<file path="src/rtl/usb_annunciator_sched.sv">
// Byte sequencer for the annunciator UART: pulls periodic status frames from the annunciator
// and fills the idle time between frames with bytes from the log stream.
module usb_annunciator_sched #(
    parameter int unsigned FRAME_LEN   = 497,
    parameter int unsigned REFRESH_DIV = 4800000,
    parameter int unsigned ANN_LAT     = 3
) (
    input  logic       clk48,
    input  logic       rst_n,
    input  logic       enable,
    output logic       ann_inc,
    input  logic [7:0] ann_dout,
    input  logic       ann_dout_v,
    input  logic [7:0] log_data,
    input  logic       log_valid,
    output logic       log_ready,
    output logic [7:0] tx_data,
    output logic       tx_valid,
    input  logic       tx_ready,
    output logic       frame_active,
    output logic       frame_overrun
);

    typedef enum logic [1:0] {StIdle, StAnnReq, StTxWait, StAnnGap} state_e;

    localparam logic [22:0] TimerLast = 23'(REFRESH_DIV - 1);
    localparam logic [9:0]  ByteLast  = 10'(FRAME_LEN - 1);
    localparam logic [7:0]  LatLast   = 8'(ANN_LAT - 1);

    state_e      state;
    logic [22:0] timer;
    logic        refresh_pend;
    logic [9:0]  byte_cnt;
    logic [7:0]  lat_cnt;
    logic        src_log;
    logic        pend_take;

    assign pend_take = (state == StIdle) && enable && refresh_pend;

    // A tick coinciding with the frame start re-arms the pending flag.
    always_ff @(posedge clk48 or negedge rst_n) begin
        if (!rst_n) begin
            timer         <= '0;
            refresh_pend  <= 1'b0;
            frame_overrun <= 1'b0;
        end else if (!enable) begin
            timer        <= '0;
            refresh_pend <= 1'b0;
        end else if (timer == TimerLast) begin
            timer        <= '0;
            refresh_pend <= 1'b1;
            if (frame_active) begin
                frame_overrun <= 1'b1;
            end
        end else begin
            timer <= timer + 23'd1;
            if (pend_take) begin
                refresh_pend <= 1'b0;
            end
        end
    end

    always_ff @(posedge clk48 or negedge rst_n) begin
        if (!rst_n) begin
            state        <= StIdle;
            ann_inc      <= 1'b0;
            log_ready    <= 1'b0;
            tx_data      <= 8'h00;
            tx_valid     <= 1'b0;
            frame_active <= 1'b0;
            src_log      <= 1'b0;
            byte_cnt     <= '0;
            lat_cnt      <= '0;
        end else begin
            log_ready <= 1'b0;
            unique case (state)
                StIdle: begin
                    if (pend_take) begin
                        byte_cnt     <= '0;
                        lat_cnt      <= '0;
                        frame_active <= 1'b1;
                        ann_inc      <= 1'b1;
                        state        <= StAnnReq;
                    end else if (log_valid) begin
                        log_ready <= 1'b1;
                        tx_data   <= log_data;
                        tx_valid  <= 1'b1;
                        src_log   <= 1'b1;
                        state     <= StTxWait;
                    end
                end
                StAnnReq: begin
                    // Past the latency window, keep ann_inc high and re-sample every cycle.
                    if (lat_cnt >= LatLast && ann_dout_v) begin
                        tx_data  <= ann_dout;
                        tx_valid <= 1'b1;
                        ann_inc  <= 1'b0;
                        src_log  <= 1'b0;
                        state    <= StTxWait;
                    end else if (lat_cnt < LatLast) begin
                        lat_cnt <= lat_cnt + 8'd1;
                    end
                end
                StTxWait: begin
                    if (tx_ready) begin
                        tx_valid <= 1'b0;
                        if (src_log) begin
                            state <= StIdle;
                        end else if (byte_cnt == ByteLast) begin
                            frame_active <= 1'b0;
                            state        <= StIdle;
                        end else begin
                            byte_cnt <= byte_cnt + 10'd1;
                            state    <= StAnnGap;
                        end
                    end
                end
                StAnnGap: begin
                    lat_cnt <= '0;
                    ann_inc <= 1'b1;
                    state   <= StAnnReq;
                end
                default: state <= StIdle;
            endcase
        end
    end

endmodule

</file>
<file path="config.mk">
export PLATFORM = ihp-sg13g2
export DESIGN_NAME = usb_annunciator_sched
export DESIGN_NICKNAME = d
export VERILOG_FILES = /design/src/rtl/usb_annunciator_sched.sv
export SDC_FILE = /design/constraint.sdc
export NUM_CORES = 1
export LEC_CHECK = 0
export ABC_AREA = 1
export BUFFER_PORTS_ARGS = -buffer_cell sg13g2_buf_2
export CORE_AREA = 20 20 120 123
export DETAILED_ROUTE_END_ITERATION = 8
export DIE_AREA = 0 0 140 143
export PLACE_DENSITY = 0.71
export SLEW_MARGIN = 20
export SYNTH_ARGS = -nofsm -noshare
export SYNTH_HDL_FRONTEND = slang
export SYNTH_SLANG_ARGS = --single-unit
</file>
<file path="constraint.sdc">
create_clock -name clk48 -period 4.3 [get_ports clk48]
set_input_delay 0.215 -clock clk48 [delete_from_list [all_inputs] [get_ports clk48]]
set_output_delay 0.215 -clock clk48 [all_outputs]
set_load 0.03 [all_outputs]
</file>
==> results of run 1 <==
## cell usage in the layout, fill, tap and decap left out, drive strengths merged
| master | count |
|---|---|
| a22oi | 1 |
| nor3 | 25 |
| a21oi | 14 |
| nor2 | 45 |
| nand3 | 12 |
| nand2 | 39 |
| o21ai | 27 |
| a21o | 2 |
| nor2b | 7 |
| nand3b | 2 |
| dfrbpq | 58 |
| inv | 61 |
| buf | 64 |
| and3 | 1 |
| nand4 | 5 |
| nand2b | 12 |
| nor4 | 5 |
## how the worst max path moves through the flow
stage / from / end / slack (ns) / cells past startpoint
after floorplan: timer[0] / timer[22] / 2.71 / 11
after global placement: timer[0] / timer[22] / 2.55 / 11
after detailed placement: timer[0] / timer[19] / 2.43 / 10
after CTS: timer[0] / timer[22] / 2.44 / 11
after global routing: timer[0] / timer[22] / 2.29 / 11
final: timer[0] / timer[22] / 2.44 / 11
## stage by stage
stage               cell area, um^2  hold WS (ns)  power (W)  util (%)  std cells
floorplan                      4880         0.255    0.00113         -        314
global placement               5250         0.266    0.00123      53.5        357
detailed placement             5250         0.268    0.00124      53.5        357
CTS                            5670        0.0505    0.00168      57.8        380
global route                   5670        0.0395    0.00174      57.8        380
finish                         5670        0.0657    0.00166      57.8        380
## power groups by stage
stage / combinational (W) / clock [W] / sequential (W)
2_1_floorplan: 0.000187 / 0 / 0.000948
3_3_place_gp: 0.000325 / 0 / 0.000909
3_5_place_dp: 0.000332 / 0 / 0.000910
4_1_cts: 0.000331 / 0.000443 / 0.000903
5_1_grt: 0.000367 / 0.000464 / 0.000909
6_report: 0.000326 / 0.000433 / 0.000903
## flip-flops by register name, summed over array words and instances, names as in the netlist
name / flops
timer: 23
byte_cnt: 10
lat_cnt: 8
tx_data: 8
state: 2
ann_inc: 1
frame_active: 1
frame_overrun: 1
log_ready: 1
refresh_pend: 1
src_log: 1
tx_valid: 1
## final cells by class
| class | count | share of cell area (%) |
|---|---|---|
| flip-flops and latches | 58 | 50.1 |
| multi-input cells | 197 | 30.1 |
| repair buffers | 47 | 7.10 |
| clock buffers | 17 | 6.91 |
| inverters | 55 | 5.28 |
| clock inverters | 6 | 0.576 |
## kinds of logic after synthesis
group	Yosys count	synth area share [%]
and+or+nand+nor	153	26.6
buffers and inverters	59	6.74
DFF	58	58.3
AOI/OAI and AO/OA	44	8.37
## worst min-delay path, delay by kind of cell
kind | cells | cell delay, ns
simple gates | 1 | 0.04
buf+inv | 2 | 0.11
## metal layers
layer,wire (um),share of wire [%]
Metal2,3960,54
Metal5,0,0
Metal3,3270,45
Metal4,96,1.3
==> flow_summary.toml, run 1 <==
[outcome]
outcome = "finished with violations"
violations = "fanout limit"

[die]
initial_core_util_pct = 49.7
tap_cells = 0
die_w_um = 140
std_cell_rows = 26
die_y_um = 143
boundaryPins = 35
coreArea_um2 = 9810
die-area_um2 = 20000

[timing]
fmax_mhz = 539
fin_worst_skew_ns = 0.00584
final_hold_viol_count = 0
grt_setup_unrepaired = "no"
period_needed_ns = 1.86
setup_ws_ns = 2.44
finalCritPeriodShare_pct = 43.2
setup_viol = 0
slew_headroom_pct = 87.3
worstMarginPinSlew_ns = 0.318
tns_ns = 0
drv_fanout = 1
maxSlewViolCount = 0

[power_and_ir_drop]
ir_drop_uv = 2440
p_int_w = 0.00127
switchingPower_w = 0.000396
p_clk_share_pct = 26.1
power.leakage_nw = 283
power_frac_comb_pct = 19.6
seqPwrFrac_pct = 54.3
switching_share_pct = 23.8
p_per_area_nw_per_um2 = 293

[finish]
area_delta_synth_final_pct = 16.4
drive_gt1_share_pct = 14.7
multi_input_area_um2 = 1710
fill_cells = 553
regArea_um2 = 2840
fin_nets = 398
diodes = 0

[critical_path]
reg2reg_from = "timer[0]"
critPathMaxFanout = 4
crit_buf_inv = 0
reg2reg_slack_ns = 2.44
endpoint_kind = "flip-flop"
cp-start-kind = "flip-flop"
critical_path.max_stage_delay_ns = 0.21
r2r_cells = 11
worstPathArrival_ns = 2.06
r2r_end = "timer[22]"
cp_cell_sequence = "nand2_2, nor3_2, nand4_1, nor3_2, nand4_1, nor3_2, nand3_1, nor3_2, nand2_1, nand2_1, nor2b_1"
crit_required_ns = 4.51
cp_common_cell = "nor3_2"
cpMaxStageDelayCell = "nand4_1"
crit_type = "reg2reg"
cp_top_family = "simple AND/OR/NAND/NOR gates"

[cts]
cts_tree = "done"
h-tree-depth = 4
clockBufferDepth = 2
clock-sinks = 58
root_buffer = "buf_4"
cts_buffers = 17
cts_setup_buffers = 0
clock_latency_ns = 0.33
cts_resized = 0
postCtsHoldBufs = 0
clkTransAtPathRegs_ns = 0.03

[placed_design]
dp_hpwl_um = 5680
gp_routability_congestion = 0.535
portBuffers = 34
pre_cts_slack_ns = 2.43

[grt]
top_usage_layer = "Metal2"
metal2_usage_pct = 12.9
antenna_found_initial = 0
grtUsagemetal3_pct = 8.88
grt_use_total_pct = 5.32
grt-ovfl-total = 0
grtUsagemetal4_pct = 0
grt_pass1_vias = 2123
grt_pass1_wl_um = 11600
grt_max_degree = 17

[hold_path]
hp-class = "in2reg"
min_path_cells = 3
hold_start = "log_valid"
min_to = "log_ready"

[drt]
routed_wirelength_um = 7330
drc = 0
drt_iter0_markers = 111
vias = 2073
ant_nets = 0
wire_per_inst_um = 19.3
drt_pass1_iterations = 4
vias_per_cell = 5.46

[logic_synthesis]
synth_warnings = 1
synthesis.nets = 336
yosys_most_used_dff = "dfrbpq_1"
yosysSeqAreaShare_pct = 58.3
postSynthCellCount = 314
synthTopCellsByCount = "dfrbpq_1, inv_1, nor2_1"
synth_top_area_cell = "dfrbpq_1"
synth_area_um2 = 4880
synth_most_common_cell = "dfrbpq_1"
synth_seq_cells = 58
yosys-top-cells-area = "dfrbpq_1, nor2_1, inv_1"
syn_avg_cell_area_um2 = 15.5
synth_top_area_share_pct = 58.3
yosysUniqueCellTypes = 19

[flow_run]
cap_violations = 0
Power figures use the tool's default switching activity.
==> run 2: changes to the inputs <==
==> constraint.sdc (replaced) <==
create_clock -name clk48 -period 1.75 [get_ports clk48]
set_input_delay 0.0875 -clock clk48 [delete_from_list [all_inputs] [get_ports clk48]]
set_output_delay 0.0875 -clock clk48 [all_outputs]
set_load 0.03 [all_outputs]
==> flow_summary.toml, run 2 (synthesis gave the netlist of run 1 again) <==
[outcome]
outcome = "finished with violations"
violations = "fanout limit"

[grt]
grt_pass1_wl_um = 13200
grt_pass1_vias = 2232
grt-ovfl-total = 0
antenna_found_initial = 0
grt_use_total_pct = 5.90
grt_max_degree = 17

[timing]
finalCritPeriodShare_pct = 98.9
whs_ns = 0.0181
drv_fanout = 1
grt_setup_unrepaired = "yes"
setup_viol = 0
fmax_mhz = 578
tns_ns = 0
slew_headroom_pct = 88.3
maxSlewViolCount = 0
fin_worst_skew_ns = 0.00312
final_hold_viol_count = 0
period_needed_ns = 1.73
setup_ws_ns = 0.0191
worstMarginPinSlew_ns = 0.294

[finish]
fin_nets = 424
reg_top3 = "timer (23), byte_cnt (10)"
max_flop_register = "timer"
drive_gt1_share_pct = 15.3
layout_common_cells = "inv_1, dfrbpq_1, nor2_1"
final_util_pct = 61.1
final_common_cell = "inv_1"
diodes = 0
area_delta_synth_final_pct = 22.9
largest_reg_flops = 23
fill_cells = 524

[die]
die_w_um = 140
tap_cells = 0
coreArea_um2 = 9810
die-area_um2 = 20000
initial_core_util_pct = 49.7
die_y_um = 143
boundaryPins = 35
std_cell_rows = 26

[drt]
vias = 2193
drt_pass1_iterations = 4
vias_per_cell = 5.40
drc = 0
wire_per_inst_um = 20.0
top_layer_used = "Metal4"
dr_wl_metal4_um = 148
ant_nets = 0
wl_metal3_um = 3330
routed_wirelength_um = 8130
drt_iter0_markers = 98
wl_metal2_um = 4650

[hold_path]
hp-class = "in2reg"

[flow_run]
cap_violations = 0

[cts]
cts_buffers = 17
clockBufferDepth = 2
clkTransAtPathRegs_ns = 0.03
clock_latency_ns = 0.33
clock-sinks = 58
cts_tree = "done"
h-tree-depth = 4
root_buffer = "buf_4"

[critical_path]
cp_cell_sequence = "nand2_2, nor3_2, nand4_1, nor3_2, nand4_1, nor3_2, nand3_1, buf_4, nor3_2, nand2_2, nand2_1, nor2b_1"
critPathMaxFanout = 4
crit_start = "timer[0]"
r2r_end = "timer[22]"
cpMaxStageDelayCell = "nand4_1"
crit_required_ns = 1.96
reg2reg_slack_ns = 0.02
r2r_cells = 12
reg2reg_from = "timer[0]"
endpoint = "timer[22]"
cp_common_cell = "nor3_2"
crit_type = "reg2reg"
endpoint_kind = "flip-flop"
critical_path.max_stage_delay_ns = 0.21
worstPathArrival_ns = 1.94
cp-start-kind = "flip-flop"

[power_and_ir_drop]
ir_drop_uv = 9510
p_per_area_nw_per_um2 = 696
power_w = 0.00417
power.leakage_nw = 271

[placed_design]
pre_cts_slack_ns = 0.0308
gp_routability_congestion = 0.532
dp_hpwl_um = 6020
portBuffers = 34
==> run 2: worst min-delay path by stage <==
stage	to	startpoint	slack (ns)	cells past startpoint
2_1_floorplan	timer[21]	enable	0.17	2
3_3_place_gp	lat_cnt[5]	lat_cnt[5]	0.26	2
3_5_place_dp	lat_cnt[5]	lat_cnt[5]	0.27	2
4_1_cts	tx_data[4]	ann_dout[4]	0.007	4
5_1_grt	tx_data[4]	ann_dout[4]	0.006	4
6_report	state[0]	ann_dout_v	0.02	4
==> run 2: cell type report <==
cell class / instances / area [um^2] / share of cell area [%]
Inverter: 55 / 299 / 5.00
Clock buffer: 17 / 392 / 6.54
Timing Repair Buffer: 73 / 699 / 11.7
Clock inverter: 6 / 32.7 / 0.545
Sequential cell: 58 / 2840 / 47.5
Multi-Input combinational cell: 197 / 1730 / 28.8
==> run 2: power breakdown <==
group	switching [W]	internal [W]
registers	0.0000762	0.00214
logic	0.000568	0.000308
clock network	0.000378	0.000697
total	0.00102	0.00315
==> run 2: per-layer routing <==
layer	vias up	track usage, %
Metal5	-	0
Metal4	0	0
Metal3	30	9.19
Metal2	921	15.2
Metal1	1242	-
==> run 2: worst max-delay path, delay by kind of cell (launching register included) <==
family	cells	cell delay, ns
buf+inv	1	0.10
simple gates	11	1.35
flops	1	0.19
==> run 2: what timing repair did <==
| action | 4_1_cts | 5_1_grt |
|---|---|---|
| setup buffers | 0 | 9 |
| setup endpoints to repair | 0 | 16 |
| resized for setup | 0 | 5 |
| hold buffers | 11 | 0 |
| endpoints found under the hold margin | 17 | 0 |
==> run 2: through the flow <==
stage          std cells  area [um^2]
2_1_floorplan        314         4880
3_3_place_gp         363         5290
3_5_place_dp         363         5290
4_1_cts              397         5900
5_1_grt              406         5990
6_report             406         5990
==> run 3: changes to the inputs <==
--- a/config.mk
+++ b/config.mk
@@ -7,10 +7,10 @@
 export LEC_CHECK = 0
 export ABC_AREA = 1
 export BUFFER_PORTS_ARGS = -buffer_cell sg13g2_buf_2
-export CORE_AREA = 20 20 120 123
+export CORE_AREA = 20 20 116 119
 export DETAILED_ROUTE_END_ITERATION = 8
-export DIE_AREA = 0 0 140 143
-export PLACE_DENSITY = 0.71
+export DIE_AREA = 0 0 136 139
+export PLACE_DENSITY = 0.77
 export SLEW_MARGIN = 20
 export SYNTH_ARGS = -nofsm -noshare
 export SYNTH_HDL_FRONTEND = slang
==> flow_summary.toml, run 3 (synthesis gave the netlist of run 1 again) <==
[critical_path]
cp_common_cell = "nor3_2"
reg2reg_from = "timer[0]"
endpoint_kind = "flip-flop"
worstPathArrival_ns = 1.89
reg2reg_slack_ns = 0.05
critPathMaxFanout = 4
crit_type = "reg2reg"
cp_cell_sequence = "nand2_2, nor3_2, nand4_1, nor3_2, nand4_1, nor3_2, nand3_1, buf_1, nor3_2, nand2b_1, a21oi_1"
critical_path.max_stage_delay_ns = 0.19
cp-start-kind = "flip-flop"
r2r_cells = 11
r2r_end = "timer[19]"
crit_required_ns = 1.94
cpMaxStageDelayCell = "dfrbpq_2"

[drt]
vias_per_cell = 5.53
wl_metal2_um = 4770
drc = 0
ant_nets = 0
routed_wirelength_um = 8340
wire_per_inst_um = 20.3
drt_pass1_iterations = 4
drt_iter0_markers = 133
vias = 2271
dr_wl_metal4_um = 102
wl_metal3_um = 3470

[timing]
fin_worst_skew_ns = 0.00338
whs_ns = 0.0184
slew_headroom_pct = 87.3
worstMarginPinSlew_ns = 0.318
period_needed_ns = 1.70
grt_setup_unrepaired = "yes"
setup_viol = 0
fmax_mhz = 589
drv_fanout = 1
maxSlewViolCount = 0
final_hold_viol_count = 0
finalCritPeriodShare_pct = 97.1

[grt]
grt_use_total_pct = 6.22
grt_max_degree = 17
grt_pass1_vias = 2241
antenna_found_initial = 0
grt-ovfl-total = 0
grt_pass1_wl_um = 13200

[hold_path]
min_path_cells = 3
hold_start = "log_data[5]"
hp-class = "in2reg"
min_to = "tx_data[5]"

[cts]
root_buffer = "buf_4"
cts_buffers = 17
clockBufferDepth = 2
cts_tree = "done"
clock_latency_ns = 0.32
h-tree-depth = 4
clkTransAtPathRegs_ns = 0.03
clock-sinks = 58

[placed_design]
gp_routability_congestion = 0.540
portBuffers = 34
dp_hpwl_um = 5960

[finish]
max_flop_register = "timer"
drive_gt1_share_pct = 15.1
fin_nets = 429
final_common_cell = "inv_1"
diodes = 0
area_delta_synth_final_pct = 23.7
reg_top3 = "timer (23), byte_cnt (10)"
layout_common_cells = "inv_1, dfrbpq_1, nor2_1"
final_util_pct = 66.8
largest_reg_flops = 23

[die]
initial_core_util_pct = 54.0
tap_cells = 0
coreArea_um2 = 9030
boundaryPins = 35
die_y_um = 139
die_w_um = 136
die-area_um2 = 18900
std_cell_rows = 25

[outcome]
outcome = "finished with violations"
violations = "fanout limit"

[power_and_ir_drop]
p_per_area_nw_per_um2 = 693
power.leakage_nw = 223
power_w = 0.00418
ir_drop_uv = 5310

[flow_run]
cap_violations = 0
## run 3: what timing repair did
| item | CTS | global route |
|---|---|---|
| setup buffers | 0 | 13 |
| endpoints found under the setup margin | 1 | 15 |
| pin swaps | 0 | 9 |
| hold buffers | 10 | 1 |
| gates resized for setup | 1 | 4 |
| endpoints found under the hold margin | 13 | 1 |
## run 3: worst max-delay path: cells and delay by family (launching register included)
kind	cells	cell delay [ns]
buffers and inverters	1	0.11
flip-flops	1	0.19
AND/OR/NAND/NOR	9	1.19
AO/OA/AOI/OAI	1	0.07
## run 3: layout make-up
| class | count | area [um^2] |
|---|---|---|
| Clock inverter | 6 | 32.7 |
| Timing Repair Buffer | 78 | 729 |
| Fill cell | 436 | 3000 |
| Multi-Input combinational cell | 197 | 1730 |
| Clock buffer | 17 | 392 |
| Inverter | 55 | 299 |
| Sequential cell | 58 | 2840 |
## run 3: layer usage
| metal | vias to the layer above | global-route usage, % | share of wire, % |
|---|---|---|---|
| Metal3 | 31 | 10.2 | 42 |
| Metal5 | - | 0 | 0 |
| Metal1 | 1248 | - | - |
| Metal2 | 992 | 15.2 | 57 |
| Metal4 | 0 | 0 | 1.2 |
## run 3: where the power goes
group | internal, W | switching (W)
logic | 0.000312 | 0.000579
clock network | 0.000696 | 0.000372
registers | 0.00214 | 0.0000768
total | 0.00315 | 0.00103
## run 3: stage by stage
| stage | worst slack (ns) | instances | cell area, um^2 | setup TNS, ns |
|---|---|---|---|---|
| floorplan | 0.162 | 314 | 4880 | 0 |
| global placement | 0.118 | 364 | 5300 | 0 |
| detailed placement | -0.0123 | 364 | 5300 | -0.0123 |
| CTS | -0.0150 | 397 | 5890 | -0.0150 |
| global route | -0.0891 | 411 | 6030 | -0.304 |
| finish | 0.0516 | 411 | 6030 | 0 |
## run 3: how the worst max path moves through the flow
| stage | startpoint | endpoint | slack [ns] | depth (start not counted) |
|---|---|---|---|---|
| after floorplan | timer[0] | timer[22] | 0.16 | 11 |
| after global placement | timer[0] | timer[22] | 0.12 | 11 |
| after CTS | timer[0] | timer[22] | -0.02 | 11 |
| after global routing | timer[0] | timer[19] | -0.09 | 11 |
| after detailed placement | timer[0] | timer[19] | -0.01 | 10 |
| final | timer[0] | timer[19] | 0.05 | 11 |
